===== config.mk =====
export PLATFORM = asap7
export DESIGN_NAME = ioports_cmd_arbiter
export DESIGN_NICKNAME = d
export VERILOG_FILES = /design/src/rtl/ioports_cmd_arbiter.sv
export SDC_FILE = /design/constraint.sdc
export NUM_CORES = 1
export LEC_CHECK = 0
export ABC_CLOCK_PERIOD_IN_PS = 660
export BUFFER_PORTS_ARGS = -buffer_cell BUFx2_ASAP7_75t_R
export CAP_MARGIN = 20
export CORE_UTILIZATION = 56
export CORNER = TC
export CTS_BUF_LIST = BUFx8_ASAP7_75t_R
export DETAILED_ROUTE_END_ITERATION = 12
export PLACE_DENSITY = 0.89
export SLEW_MARGIN = 40
export SYNTH_ARGS = -nofsm -noshare
export SYNTH_HDL_FRONTEND = slang
export SYNTH_SLANG_ARGS = --single-unit

===== constraint.sdc =====
# times in ps, capacitances in fF
create_clock -name clk -period 660 [get_ports clk]
set_clock_uncertainty 15 [all_clocks]
set_input_delay 33 -clock clk [delete_from_list [all_inputs] [get_ports clk]]
set_output_delay 33 -clock clk [all_outputs]
set_load 2 [all_outputs]

===== src/rtl/ioports_cmd_arbiter.sv =====
// Round-robin sequencer sharing the port block byte command interface between two word requesters; IOARB_TIMEOUT_EN adds a read timeout.
// Write ack at T+6 (T+6+GAP_CYCLES for port 15), reads gated by ready/enout handshakes; requesters wait on held req until ack.
module ioports_cmd_arbiter #(
    parameter int GAP_CYCLES = 4,
    parameter int TIMEOUT    = 1024
) (
    input  logic        clk,
    input  logic        reset,
    input  logic        req0,
    input  logic        req1,
    input  logic        we0,
    input  logic        we1,
    input  logic [3:0]  addr0,
    input  logic [3:0]  addr1,
    input  logic [31:0] wdata0,
    input  logic [31:0] wdata1,
    output logic        ack0,
    output logic        ack1,
    output logic [31:0] rdata,
    output logic        err,
    output logic        load,
    output logic [7:0]  datain,
    output logic        ready,
    input  logic        enout,
    input  logic [7:0]  dataout
);

    typedef enum logic [2:0] {
        S_IDLE, S_CMD, S_WBYTE, S_GAP, S_RD_REQ, S_RD_LOW, S_DONE
    } state_t;

    localparam logic [3:0] GAP_LAST = 4'(GAP_CYCLES - 1);

    state_t      state_q, state_d;
    logic [1:0]  bc_q, bc_d;
    logic [3:0]  gap_q, gap_d;
    logic        last_q, last_d;
    logic        gnt_q, gnt_d;
    logic        we_q, we_d;
    logic [3:0]  addr_q, addr_d;
    logic [31:0] wdata_q, wdata_d;
    logic [31:0] shift_q, shift_d;
    logic        timed_out;

    logic        load_q, load_d;
    logic [7:0]  datain_q, datain_d;
    logic        ready_q, ready_d;
    logic        ack0_q, ack0_d;
    logic        ack1_q, ack1_d;
    logic [31:0] rdata_q, rdata_d;
    logic        err_q, err_d;

`ifdef IOARB_TIMEOUT_EN
    localparam int TW = $clog2(TIMEOUT + 1);
    logic [TW-1:0] tmo_q, tmo_d;

    always_ff @(posedge clk) begin
        if (reset) tmo_q <= '0;
        else       tmo_q <= tmo_d;
    end
`endif

    always_ff @(posedge clk) begin
        if (reset) begin
            state_q  <= S_IDLE;
            bc_q     <= 2'd0;
            gap_q    <= 4'd0;
            last_q   <= 1'b1;
            gnt_q    <= 1'b0;
            we_q     <= 1'b0;
            addr_q   <= 4'd0;
            wdata_q  <= 32'd0;
            shift_q  <= 32'd0;
            load_q   <= 1'b0;
            datain_q <= 8'd0;
            ready_q  <= 1'b0;
            ack0_q   <= 1'b0;
            ack1_q   <= 1'b0;
            rdata_q  <= 32'd0;
            err_q    <= 1'b0;
        end else begin
            state_q  <= state_d;
            bc_q     <= bc_d;
            gap_q    <= gap_d;
            last_q   <= last_d;
            gnt_q    <= gnt_d;
            we_q     <= we_d;
            addr_q   <= addr_d;
            wdata_q  <= wdata_d;
            shift_q  <= shift_d;
            load_q   <= load_d;
            datain_q <= datain_d;
            ready_q  <= ready_d;
            ack0_q   <= ack0_d;
            ack1_q   <= ack1_d;
            rdata_q  <= rdata_d;
            err_q    <= err_d;
        end
    end

    always_comb begin
        state_d   = state_q;
        bc_d      = bc_q;
        gap_d     = gap_q;
        last_d    = last_q;
        gnt_d     = gnt_q;
        we_d      = we_q;
        addr_d    = addr_q;
        wdata_d   = wdata_q;
        shift_d   = shift_q;
        timed_out = 1'b0;
        case (state_q)
            S_IDLE: begin
                if (req0 || req1) begin
                    // req1 wins only when req0 is absent or req0 was served last
                    gnt_d   = req1 && (!req0 || !last_q);
                    last_d  = gnt_d;
                    we_d    = gnt_d ? we1 : we0;
                    addr_d  = gnt_d ? addr1 : addr0;
                    wdata_d = gnt_d ? wdata1 : wdata0;
                    state_d = S_CMD;
                end
            end
            S_CMD: begin
                bc_d    = 2'd3;
                state_d = we_q ? S_WBYTE : S_RD_REQ;
            end
            S_WBYTE: begin
                if (bc_q != 2'd0) begin
                    bc_d = bc_q - 2'd1;
                end else if (addr_q == 4'hF && GAP_CYCLES > 0) begin
                    gap_d   = GAP_LAST;
                    state_d = S_GAP;
                end else begin
                    state_d = S_DONE;
                end
            end
            S_GAP: begin
                if (gap_q == 4'd0) state_d = S_DONE;
                else               gap_d   = gap_q - 4'd1;
            end
            S_RD_REQ: begin
                if (enout) begin
                    shift_d[{bc_q, 3'b000} +: 8] = dataout;
                    state_d = S_RD_LOW;
                end
            end
            S_RD_LOW: begin
                if (!enout) begin
                    if (bc_q != 2'd0) begin
                        bc_d    = bc_q - 2'd1;
                        state_d = S_RD_REQ;
                    end else begin
                        state_d = S_DONE;
                    end
                end
            end
            S_DONE:  state_d = S_IDLE;
            default: state_d = S_IDLE;
        endcase
`ifdef IOARB_TIMEOUT_EN
        // A handshake that makes progress takes priority over an expiring wait
        if ((state_q == S_RD_REQ || state_q == S_RD_LOW) && state_d == state_q
            && tmo_q == TW'(TIMEOUT - 1)) begin
            state_d   = S_DONE;
            timed_out = 1'b1;
        end
        tmo_d = ((state_q == S_RD_REQ || state_q == S_RD_LOW) && state_d == state_q)
                ? tmo_q + 1'b1 : '0;
`endif
    end

    always_comb begin
        load_d   = (state_d == S_CMD) || (state_d == S_WBYTE);
        datain_d = 8'h00;
        if (state_d == S_CMD)        datain_d = {1'b0, 2'b01, ~we_d, addr_d};
        else if (state_d == S_WBYTE) datain_d = wdata_d[{bc_d, 3'b000} +: 8];
        ready_d  = (state_d == S_RD_REQ);
        ack0_d   = (state_d == S_DONE) && !gnt_d;
        ack1_d   = (state_d == S_DONE) && gnt_d;
        rdata_d  = rdata_q;
        if (state_d == S_DONE && !we_q) rdata_d = timed_out ? 32'd0 : shift_d;
`ifdef IOARB_TIMEOUT_EN
        err_d    = (state_d == S_DONE) && timed_out;
`else
        err_d    = 1'b0;
`endif
    end

    assign load   = load_q;
    assign datain = datain_q;
    assign ready  = ready_q;
    assign ack0   = ack0_q;
    assign ack1   = ack1_q;
    assign rdata  = rdata_q;
    assign err    = err_q;

endmodule


==> summary.txt, run 1 <==
Yosys
  • Most frequent cell after synthesis: DFFHQNx1
  • Compound-cell area share of the yosys netlist: 28.1%
  • Post-synthesis adder-cell area fraction: 0%
  • Ys Warns: 1
  • Ys flop type: DFFHQNx1
  • Syn_nets: 770
  • Combinational family with the most area after synthesis: compound AO/OA/AOI/OAI gates
  • Post-Syn Area: 91.6 sq um
  • Commonest cells post-synth: DFFHQNx1 (124), NAND2x1 (88), AND2x2 (74)
  • Post-synth top area cell: DFFHQNx1
  • Asr flop ratio synth: 0%
  • Sequential share of the synthesized area: 39.5%
  • Simple-gate area share of the yosys netlist: 23.4%
  • Yosys cell types: 37
  • Post-synthesis xor/xnor area fraction: 0.175%
  • Post-synth top area share: 39.5%
  • Mapped Cells: 683
  • Average size of a mapped cell: 0.134 sq um
  • Ranking of synthesized cells by area: DFFHQNx1 (39%), NAND2x1 (8.4%), OA211x2 (7.4%)
  • Seq cells post-synth: 124

Floorplanning
  • Die area: 219 sq um
  • DIE WIDTH: 14.8 um
  • # rows: 47
  • Chip height: 14.8 um
  • IO Count: 132
  • Core area: 162 sq um
  • Initial Utilization: 56.6%

Critical path
  • Data arrival time of the critical path: 492 ps
  • Type of origin of the critical path: flop
  • Critical R2R Capture: datain[5]$_SDFF_PP0_
  • Crit path kind: reg2reg
  • Critical path fanouts, max: 43
  • FF-to-FF setup slack: 210 ps
  • CP max stage delay: 96 ps
  • Worst reg2reg path startpoint: state_q[2]$_SDFF_PP0_
  • Length in cells of the worst reg-to-reg path: 7
  • Critical path endpoint category: flop
  • Critical path required time: 701 ps
  • CP max stage cell: DFFHQNx1
  • Worst-path cell chain: AND3x4 -> OAI21x1 -> BUFx3 -> AOI211x1 -> AOI221x1 -> AO211x2 -> AO32x1

Global route
  • Number of global-route vias before repair: 6048
  • Largest net degree at the start of global routing: 65
  • Grt total ovfl: 0
  • First-pass GRT wire length: 2.85 mm
  • Total GRT Usage: 10.2%

Routing
  • Number of DRC markers in iteration 0: 193
  • Drt drc: 0
  • Post-DRT Antenna Nets: 0
  • WL final: 1.82 mm
  • DR vias: 6512
  • WL/cell: 1.98 um
  • Drt via density: 7.12
  • Initial DRT Pass Iterations: 4

Cells and area
  • Syn-to-layout area delta: 15.4%
  • Final Util: 65.4%
  • Ant diodes: 0
  • Nets: 896
  • Share of cells above drive strength 1: 48.2%

Clock tree
  • CTS buffer count: 17
  • Post-CTS Repair Setup Buffers: 0
  • Max H-tree Level: 4
  • Root Buffer: BUFx8
  • Clock insertion delay at the later pin of the skew report: 64 ps
  • Clk pin slew, worst setup/hold paths: 16 ps
  • CTS tree: done
  • Clock buffer depth: 2
  • Sink Count: 124

STA
  • # setup viols final: 0
  • Fin crit period: 450 ps
  • RSZ-0062 raised after global routing: false
  • Hold Fails Final Rpt: 0
  • Tcrit/Tclk final: 68.2%
  • Final setup TNS: 0 ps
  • Worst-Margin Slew: 165 ps
  • Slew margin rel.: 48.6%
  • Max Freq: 2220 MHz
  • Final Slew Violations: 0

Placement
  • Port Buffers: 130
  • Detailed placer's ending HPWL: 1.28 mm
  • Gp weighted congestion: 0.577

Status
  • Status: complete, no violations

Pwr
  • VDD IR-drop max: 0.00251 V
  • Leak pwr: 97.3 nW
  • PwrDens: 7650 nW/um^2

Run
  • Max cap viols: 0

Min path
  • Worst Hold Depth: 4
  • Hold Crit Class: in2reg
  • End of the worst hold path: wdata_q[8]$_SDFF_PP0_
  • Worst Hold Launch: wdata0[8]
[flip-flops by register name (all words and copies together), names as in the netlist, 2 cells and up]
name / cells
rdata: 32
shift_q: 32
wdata_q: 32
datain: 8
addr_q: 4
gap_q: 4
state_q: 3
bc_q: 2
[how the worst max path moves through the flow]
stage | from | to | slack, ps | depth (start not counted)
2_1_floorplan | bc_q[0]$_SDFF_PP0_ | rdata[10]$_SDFFE_PP0P_ | 335 | 8
6_report | state_q[2]$_SDFF_PP0_ | datain[5]$_SDFF_PP0_ | 210 | 7
5_1_grt | state_q[2]$_SDFF_PP0_ | datain[3]$_SDFF_PP0_ | 202 | 7
3_5_place_dp | state_q[1]$_SDFF_PP0_ | datain[6]$_SDFF_PP0_ | 228 | 7
4_1_cts | state_q[2]$_SDFF_PP0_ | datain[3]$_SDFF_PP0_ | 223 | 7
3_3_place_gp | state_q[1]$_SDFF_PP0_ | datain[6]$_SDFF_PP0_ | 236 | 7
[routing by layer]
layer  GRT usage (%)  up-vias  wire length [um]
M3              20.1      411               867
M5              2.98        0                76
M2              22.6     3425               678
M1                 -     2582                 -
M6                 0        0                 0
M7                 0        -                 0
M4              4.13       94               194
[timing repair]
item | 4_1_cts | 5_1_grt
hold buffers | 20 | 2
hold endpoints to repair | 23 | 3
endpoints found under the setup margin | 0 | 0
resized for setup | 0 | 0
[stage by stage]
stage          instance area (sq um)  power [mW]  cells  hold slack [ps]  setup slack [ps]
3_3_place_gp                    99.2       0.609    860             45.6               236
6_report                         106       0.809    915             2.49               210
4_1_cts                          105       0.806    911            0.522               223
2_1_floorplan                   91.6       0.580    683             27.5               335
3_5_place_dp                    99.2       0.612    860             45.6               228
5_1_grt                          106       0.831    915            0.276               202
[layout make-up]
class                           instances  area (sq um)
Multi-Input combinational cell        439          47.4
Clock buffer                           18          3.15
Tie cell                                1        0.0437
Inverter                               67          2.99
Timing Repair Buffer                  159          12.1
Fill cell                             752          56.0
Sequential cell                       124          36.2
Clock inverter                         13          1.15
Tap cell                               94          2.74
[power by group]
group,internal [mW],switching [mW]
Combinational,0.138,0.157
Sequential,0.291,0.0253
Clock,0.102,0.0954
[worst max-delay path, delay by kind of cell, from the launching register on]
family	cells	cell delay [ps]
flip-flops	1	96
AND/OR/NAND/NOR	1	47
buffers and inverters	1	76
AO/OA/AOI/OAI	5	186
[cells by family (layout without fill, tap and decap cells)]
logic type	Yosys count	after routing
flip-flops	124	124
buffers and inverters	119	257
other	1	1
AND/OR/NAND/NOR	235	235
AO/OA/AOI/OAI	203	203
XOR/XNOR	1	1
[layout by cell type (no fill, tap or decap), types with 2 or more instances in the layout]
cell type,count
AND2x2,74
AND3x1,14
AND3x4,2
AND4x1,7
AO211x2,11
AO21x1,35
AO221x1,5
AO32x1,7
AOI211x1,12
AOI21x1,9
AOI221x1,7
AOI22x1,3
BUFx2,152
BUFx3,5
BUFx8,18
DFFHQNx1,124
INVx1,65
INVx3,6
INVx4,2
INVx5,5
NAND2x1,88
NAND3x1,2
NOR2x1,28
OA211x2,58
OA21x2,43
OA31x2,9
OAI21x1,3
OR2x2,2
OR3x1,8
OR4x1,6
(Power assumes the default switching activity.)
==> run 2, diff against run 1 <==
Settings changed: ABC_CLOCK_PERIOD_IN_PS 660 to 440.
Clock period 660 ps to 440 ps, I/O delays scaled along.
==> run 2 against run 1 <==
  * Global-route usage is essentially flat
  * Sequential share of layout area shrank 0.45 points
  * Register-to-register slack lost 180 ps
  * Non-clock buffer count grew 19
  * Die area is the same
  * Maximum frequency grew 11%
  * Combinational power grew 52%
  * Cell count grew 2.2%
  * Design area grew 1.3%
  * Sequential power grew 50%
  * Via count grew 1.1%
  * Clock power grew 49%
  * Critical path type unchanged
  * Critical endpoint is now rdata[3]$_SDFFE_PP0P_
==> summary.txt, run 2 (synthesis gave the netlist of run 1 again) <==
Cells and area
  • Most frequent cells in the layout: BUFx2 (167), DFFHQNx1 (124), NAND2x1 (88)
  • Ant diodes: 0 (unchanged)
  • Syn-to-layout area delta: 17.0%
  • Most common cell after layout, fill and taps aside: BUFx2
  • Nets: 915 (+2.1%)
  • Share of cells above drive strength 1: 49.3% (+1.1 points)
  • Final instance area: 107 sq um (+1.3%)
  • Final non-filler cell total: 935 (+2.2%)

Clock tree
  • CTS buffer count: 17 (unchanged)
  • Sink Count: 124 (unchanged)
  • Cts repair resizes: 0 (unchanged)
  • Post-CTS Repair Setup Buffers: 0 (unchanged)
  • Max H-tree Level: 4 (unchanged)
  • Clk pin slew, worst setup/hold paths: 15 ps (about the same)
  • Clock buffer depth: 2 (unchanged)
  • Clock insertion delay at the later pin of the skew report: 62 ps (about the same)
  • CTS tree: done
  • Root Buffer: BUFx8
  • # hold bufs at CTS: 37 (+85%)

Placement
  • Placed Area: 100 sq um (+0.88%)
  • Placed cells: 866 (+0.70%)
  • Gp weighted congestion: 0.578 (+0.17%)
  • Detailed placer's ending HPWL: 1.24 mm (-3.0%)
  • Port Buffers: 130 (unchanged)

Routing
  • Routed M4 length: 212 um (+9.3%)
  • Initial DRT Pass Iterations: 4 (unchanged)
  • WL/cell: 1.92 um (-3.1%)
  • Post-DRT Antenna Nets: 0 (unchanged)
  • WL final: 1.80 mm (-0.94%)
  • Number of DRC markers in iteration 0: 169 (-12%)
  • M3 WL: 884 um (+2.0%)
  • DR vias: 6585 (+1.1%)
  • Drt drc: 0 (unchanged)
  • Wl on M2: 623 um (-8.1%)
  • Drt via density: 7.04 (-1.0%)

Critical path
  • Critical path fanouts, max: 64 (+49%)
  • Type of origin of the critical path: flop
  • Critical path endpoint category: flop
  • Critical R2R Capture: rdata[3]$_SDFFE_PP0P_
  • Worst reg2reg path startpoint: state_q[0]$_SDFF_PP0_
  • Critical path required time: 474 ps (-228 ps)
  • CP max stage delay: 86 ps (-10 ps)
  • Crit path kind: reg2reg
  • Data arrival time of the critical path: 441 ps (-51 ps)
  • FF-to-FF setup slack: 33 ps (-177 ps)
  • Length in cells of the worst reg-to-reg path: 7 (unchanged)
  • CP max stage cell: DFFHQNx1
  • Worst-path cell chain: INVx1 -> AND3x4 -> AOI221x1 -> OR4x1 -> BUFx6f -> NAND2x1 -> OA211x2

Status
  • Status: complete, no violations

STA
  • Hold Fails Final Rpt: 0 (unchanged)
  • # setup viols final: 0 (unchanged)
  • Hold Slack: 2.38 ps (-0.111 ps)
  • Worst-Margin Slew: 149 ps (-16.0 ps)
  • Slew margin rel.: 53.6% (+5.0 points)
  • Tcrit/Tclk final: 92.5% (+24 points)
  • Final setup TNS: 0 ps (unchanged)
  • Final Slew Violations: 0 (unchanged)
  • Max Freq: 2460 MHz (+11%)
  • Fin crit period: 407 ps (-43.2 ps)
  • RSZ-0062 raised after global routing: false

Floorplanning
  • Initial Utilization: 56.6% (unchanged)
  • IO Count: 132 (unchanged)
  • Chip height: 14.8 um (unchanged)
  • Die area: 219 sq um (unchanged)
  • DIE WIDTH: 14.8 um (unchanged)
  • Core area: 162 sq um (unchanged)
  • # rows: 47 (unchanged)

Pwr
  • Leak pwr: 98.0 nW (+0.78%)
  • PwrDens: 11400 nW/um^2 (+49%)
  • VDD IR-drop max: 0.00383 V (+53%)

Run
  • Max cap viols: 0 (unchanged)

Global route
  • Total GRT Usage: 10.3% (+0.047 points)
  • First-pass GRT wire length: 2.88 mm (+1.2%)
  • Number of global-route vias before repair: 6201 (+2.5%)
  • Largest net degree at the start of global routing: 86 (+32%)
  • Grt total ovfl: 0 (unchanged)

Min path
  • Worst Hold Launch: we1
  • Worst Hold Depth: 5 (+1)
  • End of the worst hold path: we_q$_SDFF_PP0_
  • Hold Crit Class: in2reg
[run 2: layer usage]
layer  track usage (%)  part of all wire, %
M2                21.9                   35
M3                20.4                   49
M4                4.32                   12
M5                3.50                  4.3
M6                   0                    0
M7                   0                    0
[run 2: worst max path at each step]
stage,startpoint,end,cells after the start
floorplan,bc_q[0]$_SDFF_PP0_,rdata[10]$_SDFFE_PP0P_,8
global placement,state_q[0]$_SDFF_PP0_,rdata[10]$_SDFFE_PP0P_,7
detailed placement,state_q[0]$_SDFF_PP0_,rdata[3]$_SDFFE_PP0P_,7
CTS,state_q[0]$_SDFF_PP0_,rdata[3]$_SDFFE_PP0P_,7
global route,state_q[0]$_SDFF_PP0_,rdata[9]$_SDFFE_PP0P_,7
finish,state_q[0]$_SDFF_PP0_,rdata[3]$_SDFFE_PP0P_,7
[run 2: power breakdown]
part	internal (mW)	total [mW]	switching, mW
logic	0.211	0.449	0.237
clock network	0.153	0.293	0.141
registers	0.437	0.476	0.0385
total	0.801	1.22	0.417
[run 2: critical path, delay by kind of cell, from the launching register on]
kind	cells	cell delay, ps
simple gates	3	117
flops	1	86
buf+inv	2	76
compound gates	2	61
[run 2: area by class of cell]
type / count / area (sq um)
clock buffer: 18 / 3.15
timing repair buffer: 178 / 13.5
sequential: 124 / 36.2
multi-input combinational: 439 / 47.4
inverter: 67 / 2.99
tie: 1 / 0.0437
clock inverter: 14 / 1.18
fill: 696 / 54.6
tap: 94 / 2.74
[run 2: per-stage QoR]
stage | util (%) | total power, mW | setup WS, ps
5_1_grt | 66.3 | 1.25 | 38.9
3_3_place_gp | 61.9 | 0.919 | 69.9
6_report | 66.3 | 1.22 | 32.9
4_1_cts | 66.3 | 1.22 | 62.6
3_5_place_dp | 61.9 | 0.924 | 60.5
2_1_floorplan | - | 0.870 | 115
==> run 3, diff against run 2 <==
==> constraint.sdc (replaced) <==
# times in ps, capacitances in fF
create_clock -name clk -period 440 [get_ports clk]
set_clock_uncertainty 15 [all_clocks]
set_input_delay 88 -clock clk [delete_from_list [all_inputs] [get_ports clk]]
set_output_delay 88 -clock clk [all_outputs]
set_load 2 [all_outputs]
==> run 3 against run 2 <==
  * Combinational power down 3%
  * Total power down 0.32%
  * Sequential cell count unchanged
  * Register-to-register slack better by 6 ps
  * Design area down 2.6%
  * Critical path type unchanged
  * Critical endpoint is now rdata[9]$_SDFFE_PP0P_
==> summary.txt, run 3 (synthesis gave the netlist of run 1 again) <==
Status
  • Status: complete, no violations

Critical path
  • Critical Path Stages: 7 (unchanged)
  • Type of origin of the critical path: flop
  • Critical path fanouts, max: 64 (unchanged)
  • CP max stage delay: 86 ps (about the same)
  • CP max stage cell: DFFHQNx1
  • Worst path bufs/invs: 2 (unchanged)
  • Length in cells of the worst reg-to-reg path: 7 (unchanged)
  • Critical path required time: 473 ps (about the same)
  • CP top delay family: simple AND/OR/NAND/NOR gates
  • Crit path kind: reg2reg
  • Critical path endpoint category: flop
  • Data arrival time of the critical path: 434 ps (-7 ps)
  • Worst-path cell chain: INVx1 -> AND3x4 -> AOI221x1 -> OR4x1 -> BUFx6f -> NAND2x1 -> OA211x2

Floorplanning
  • DIE WIDTH: 14.8 um (unchanged)
  • IO Count: 132 (unchanged)
  • Initial Utilization: 56.6% (unchanged)
  • Die area: 219 sq um (unchanged)
  • # rows: 47 (unchanged)
  • Chip height: 14.8 um (unchanged)
  • Core area: 162 sq um (unchanged)

Global route
  • Number of global-route vias before repair: 5870 (-5.3%)
  • Largest net degree at the start of global routing: 65 (-24%)
  • Total GRT Usage: 9.73% (-0.53 points)
  • First-pass GRT wire length: 2.73 mm (-5.4%)
  • Grt total ovfl: 0 (unchanged)

STA
  • Final setup TNS: 0 ps (unchanged)
  • Hold Fails Final Rpt: 0 (unchanged)
  • Final Slew Violations: 0 (unchanged)
  • Final worst setup slack: 39.0 ps (+6.17 ps)
  • # setup viols final: 0 (unchanged)
  • Fin crit period: 401 ps (-6.17 ps)
  • RSZ-0062 raised after global routing: false
  • Worst-Margin Slew: 144 ps (-4.54 ps)
  • Max Freq: 2490 MHz (+1.5%)
  • Slew margin rel.: 55.0% (+1.4 points)
  • Tcrit/Tclk final: 91.1% (-1.4 points)
  • Hold Slack: 40.1 ps (+37.7 ps)

Cells and area
  • Most frequent cells in the layout: BUFx2 (130), DFFHQNx1 (124), NAND2x1 (88)
  • Most common cell after layout, fill and taps aside: BUFx2
  • Ant diodes: 0 (unchanged)
  • Nets: 879 (-3.9%)
  • Share of cells above drive strength 1: 47.1% (-2.3 points)
  • Syn-to-layout area delta: 13.9%

Pwr
  • PwrDens: 11600 nW/um^2 (+2.3%)
  • Switch Pwr: 413 uW (-0.90%)
  • Switching share of power: 34.0% (-0.20 points)
  • VDD IR-drop max: 0.00455 V (+19%)
  • Clock network fraction of total power: 24.9% (+0.8 points)
  • Part of the power in combinational logic: 35.7% (-1.2 points)
  • Cell Int Power: 801 uW (about the same)
  • Leak pwr: 95.3 nW (-2.8%)
  • Reg power frac: 39.4% (+0.3 points)

Clock tree
  • CTS tree: done
  • Post-CTS Repair Setup Buffers: 0 (unchanged)
  • Sink Count: 124 (unchanged)
  • Root Buffer: BUFx8
  • Max H-tree Level: 4 (unchanged)
  • Cts repair resizes: 0 (unchanged)
  • Clock buffer depth: 2 (unchanged)
  • CTS buffer count: 17 (unchanged)
  • Clk pin slew, worst setup/hold paths: 16 ps (about the same)
  • Clock insertion delay at the later pin of the skew report: 62 ps (about the same)
  • # hold bufs at CTS: 0 (-100%)

Routing
  • Initial DRT Pass Iterations: 4 (unchanged)
  • WL final: 1.72 mm (-4.4%)
  • WL/cell: 1.91 um (-0.62%)
  • Number of DRC markers in iteration 0: 231 (+37%)
  • Drt drc: 0 (unchanged)
  • Post-DRT Antenna Nets: 0 (unchanged)
  • DR vias: 6435 (-2.3%)
  • Drt via density: 7.16 (+1.6%)

Min path
  • Hold Crit Class: in2reg
  • Worst Hold Depth: 3 (-2)

Run
  • Max cap viols: 0 (unchanged)

Placement
  • Detailed placer's ending HPWL: 1.23 mm (-0.33%)
  • Gp weighted congestion: 0.580 (+0.38%)
  • Port Buffers: 130 (unchanged)
  • Dpl ws: 58.5 ps (-1.96 ps)
run 3: changes by cell type in the layout (fill, tap and decap cells not counted):
cell and change:
BUFx6f -3, INVx6 -1, BUFx2 -37, INVx5 +4, BUFx8 +1, BUFx3 +5
BUFx10 -1, INVx4 -3, INVx3 -1
run 3: per-stage QoR:
step	utilization [%]	power, mW	instances	cell area [sq um]
after floorplan	-	0.870	683	91.6
after global placement	61.8	0.915	867	99.9
after detailed placement	61.8	0.919	867	99.9
after CTS	64.5	1.21	899	104
after global routing	64.5	1.25	899	104
final	64.5	1.21	899	104
run 3: routing by layer:
layer | share of wire [%] | global-route usage (%) | wire length [um] | up-vias
M1 | - | - | - | 2549
M2 | 36 | 22.4 | 620 | 3349
M3 | 47 | 18.3 | 800 | 446
M4 | 13 | 3.78 | 220 | 91
M5 | 4.5 | 3.25 | 78 | 0
M6 | 0 | 0 | 0 | 0
M7 | 0 | 0 | 0 | -
run 3: worst paths after layout:
path                               start                     end  slack, ps
hold / removal                       we0         we_q$_SDFF_PP0_         40
setup / recovery   state_q[0]$_SDFF_PP0_   rdata[9]$_SDFFE_PP0P_         39
setup reg to reg   state_q[0]$_SDFF_PP0_   rdata[9]$_SDFFE_PP0P_         39
hold reg to reg   wdata_q[29]$_SDFF_PP0_  wdata_q[29]$_SDFF_PP0_         46
run 3: worst reg2reg max path: stages (launching register included):
cell,delay (ps)
DFFHQNx1,86
INVx1,45
AND3x4,38
AOI221x1,30
OR4x1,48
BUFx6f,35
NAND2x1,59
OA211x2,31
run 3: cell type report:
type	instances	area (sq um)
Clock buffer	19	3.32
Clock inverter	13	1.14
Tie cell	1	0.0437
Multi-Input combinational cell	439	47.4
Tap cell	94	2.74
Fill cell	749	57.3
Sequential cell	124	36.2
Inverter	67	2.99
Timing Repair Buffer	142	10.6
run 3: power by group through the flow:
stage               registers [mW]  logic [mW]  clock network (mW)
floorplan                    0.476       0.394                   0
CTS                          0.478       0.433               0.303
finish                       0.478       0.434               0.302
global route                 0.481       0.454               0.314
detailed placement           0.489       0.430                   0
global placement             0.489       0.426                   0
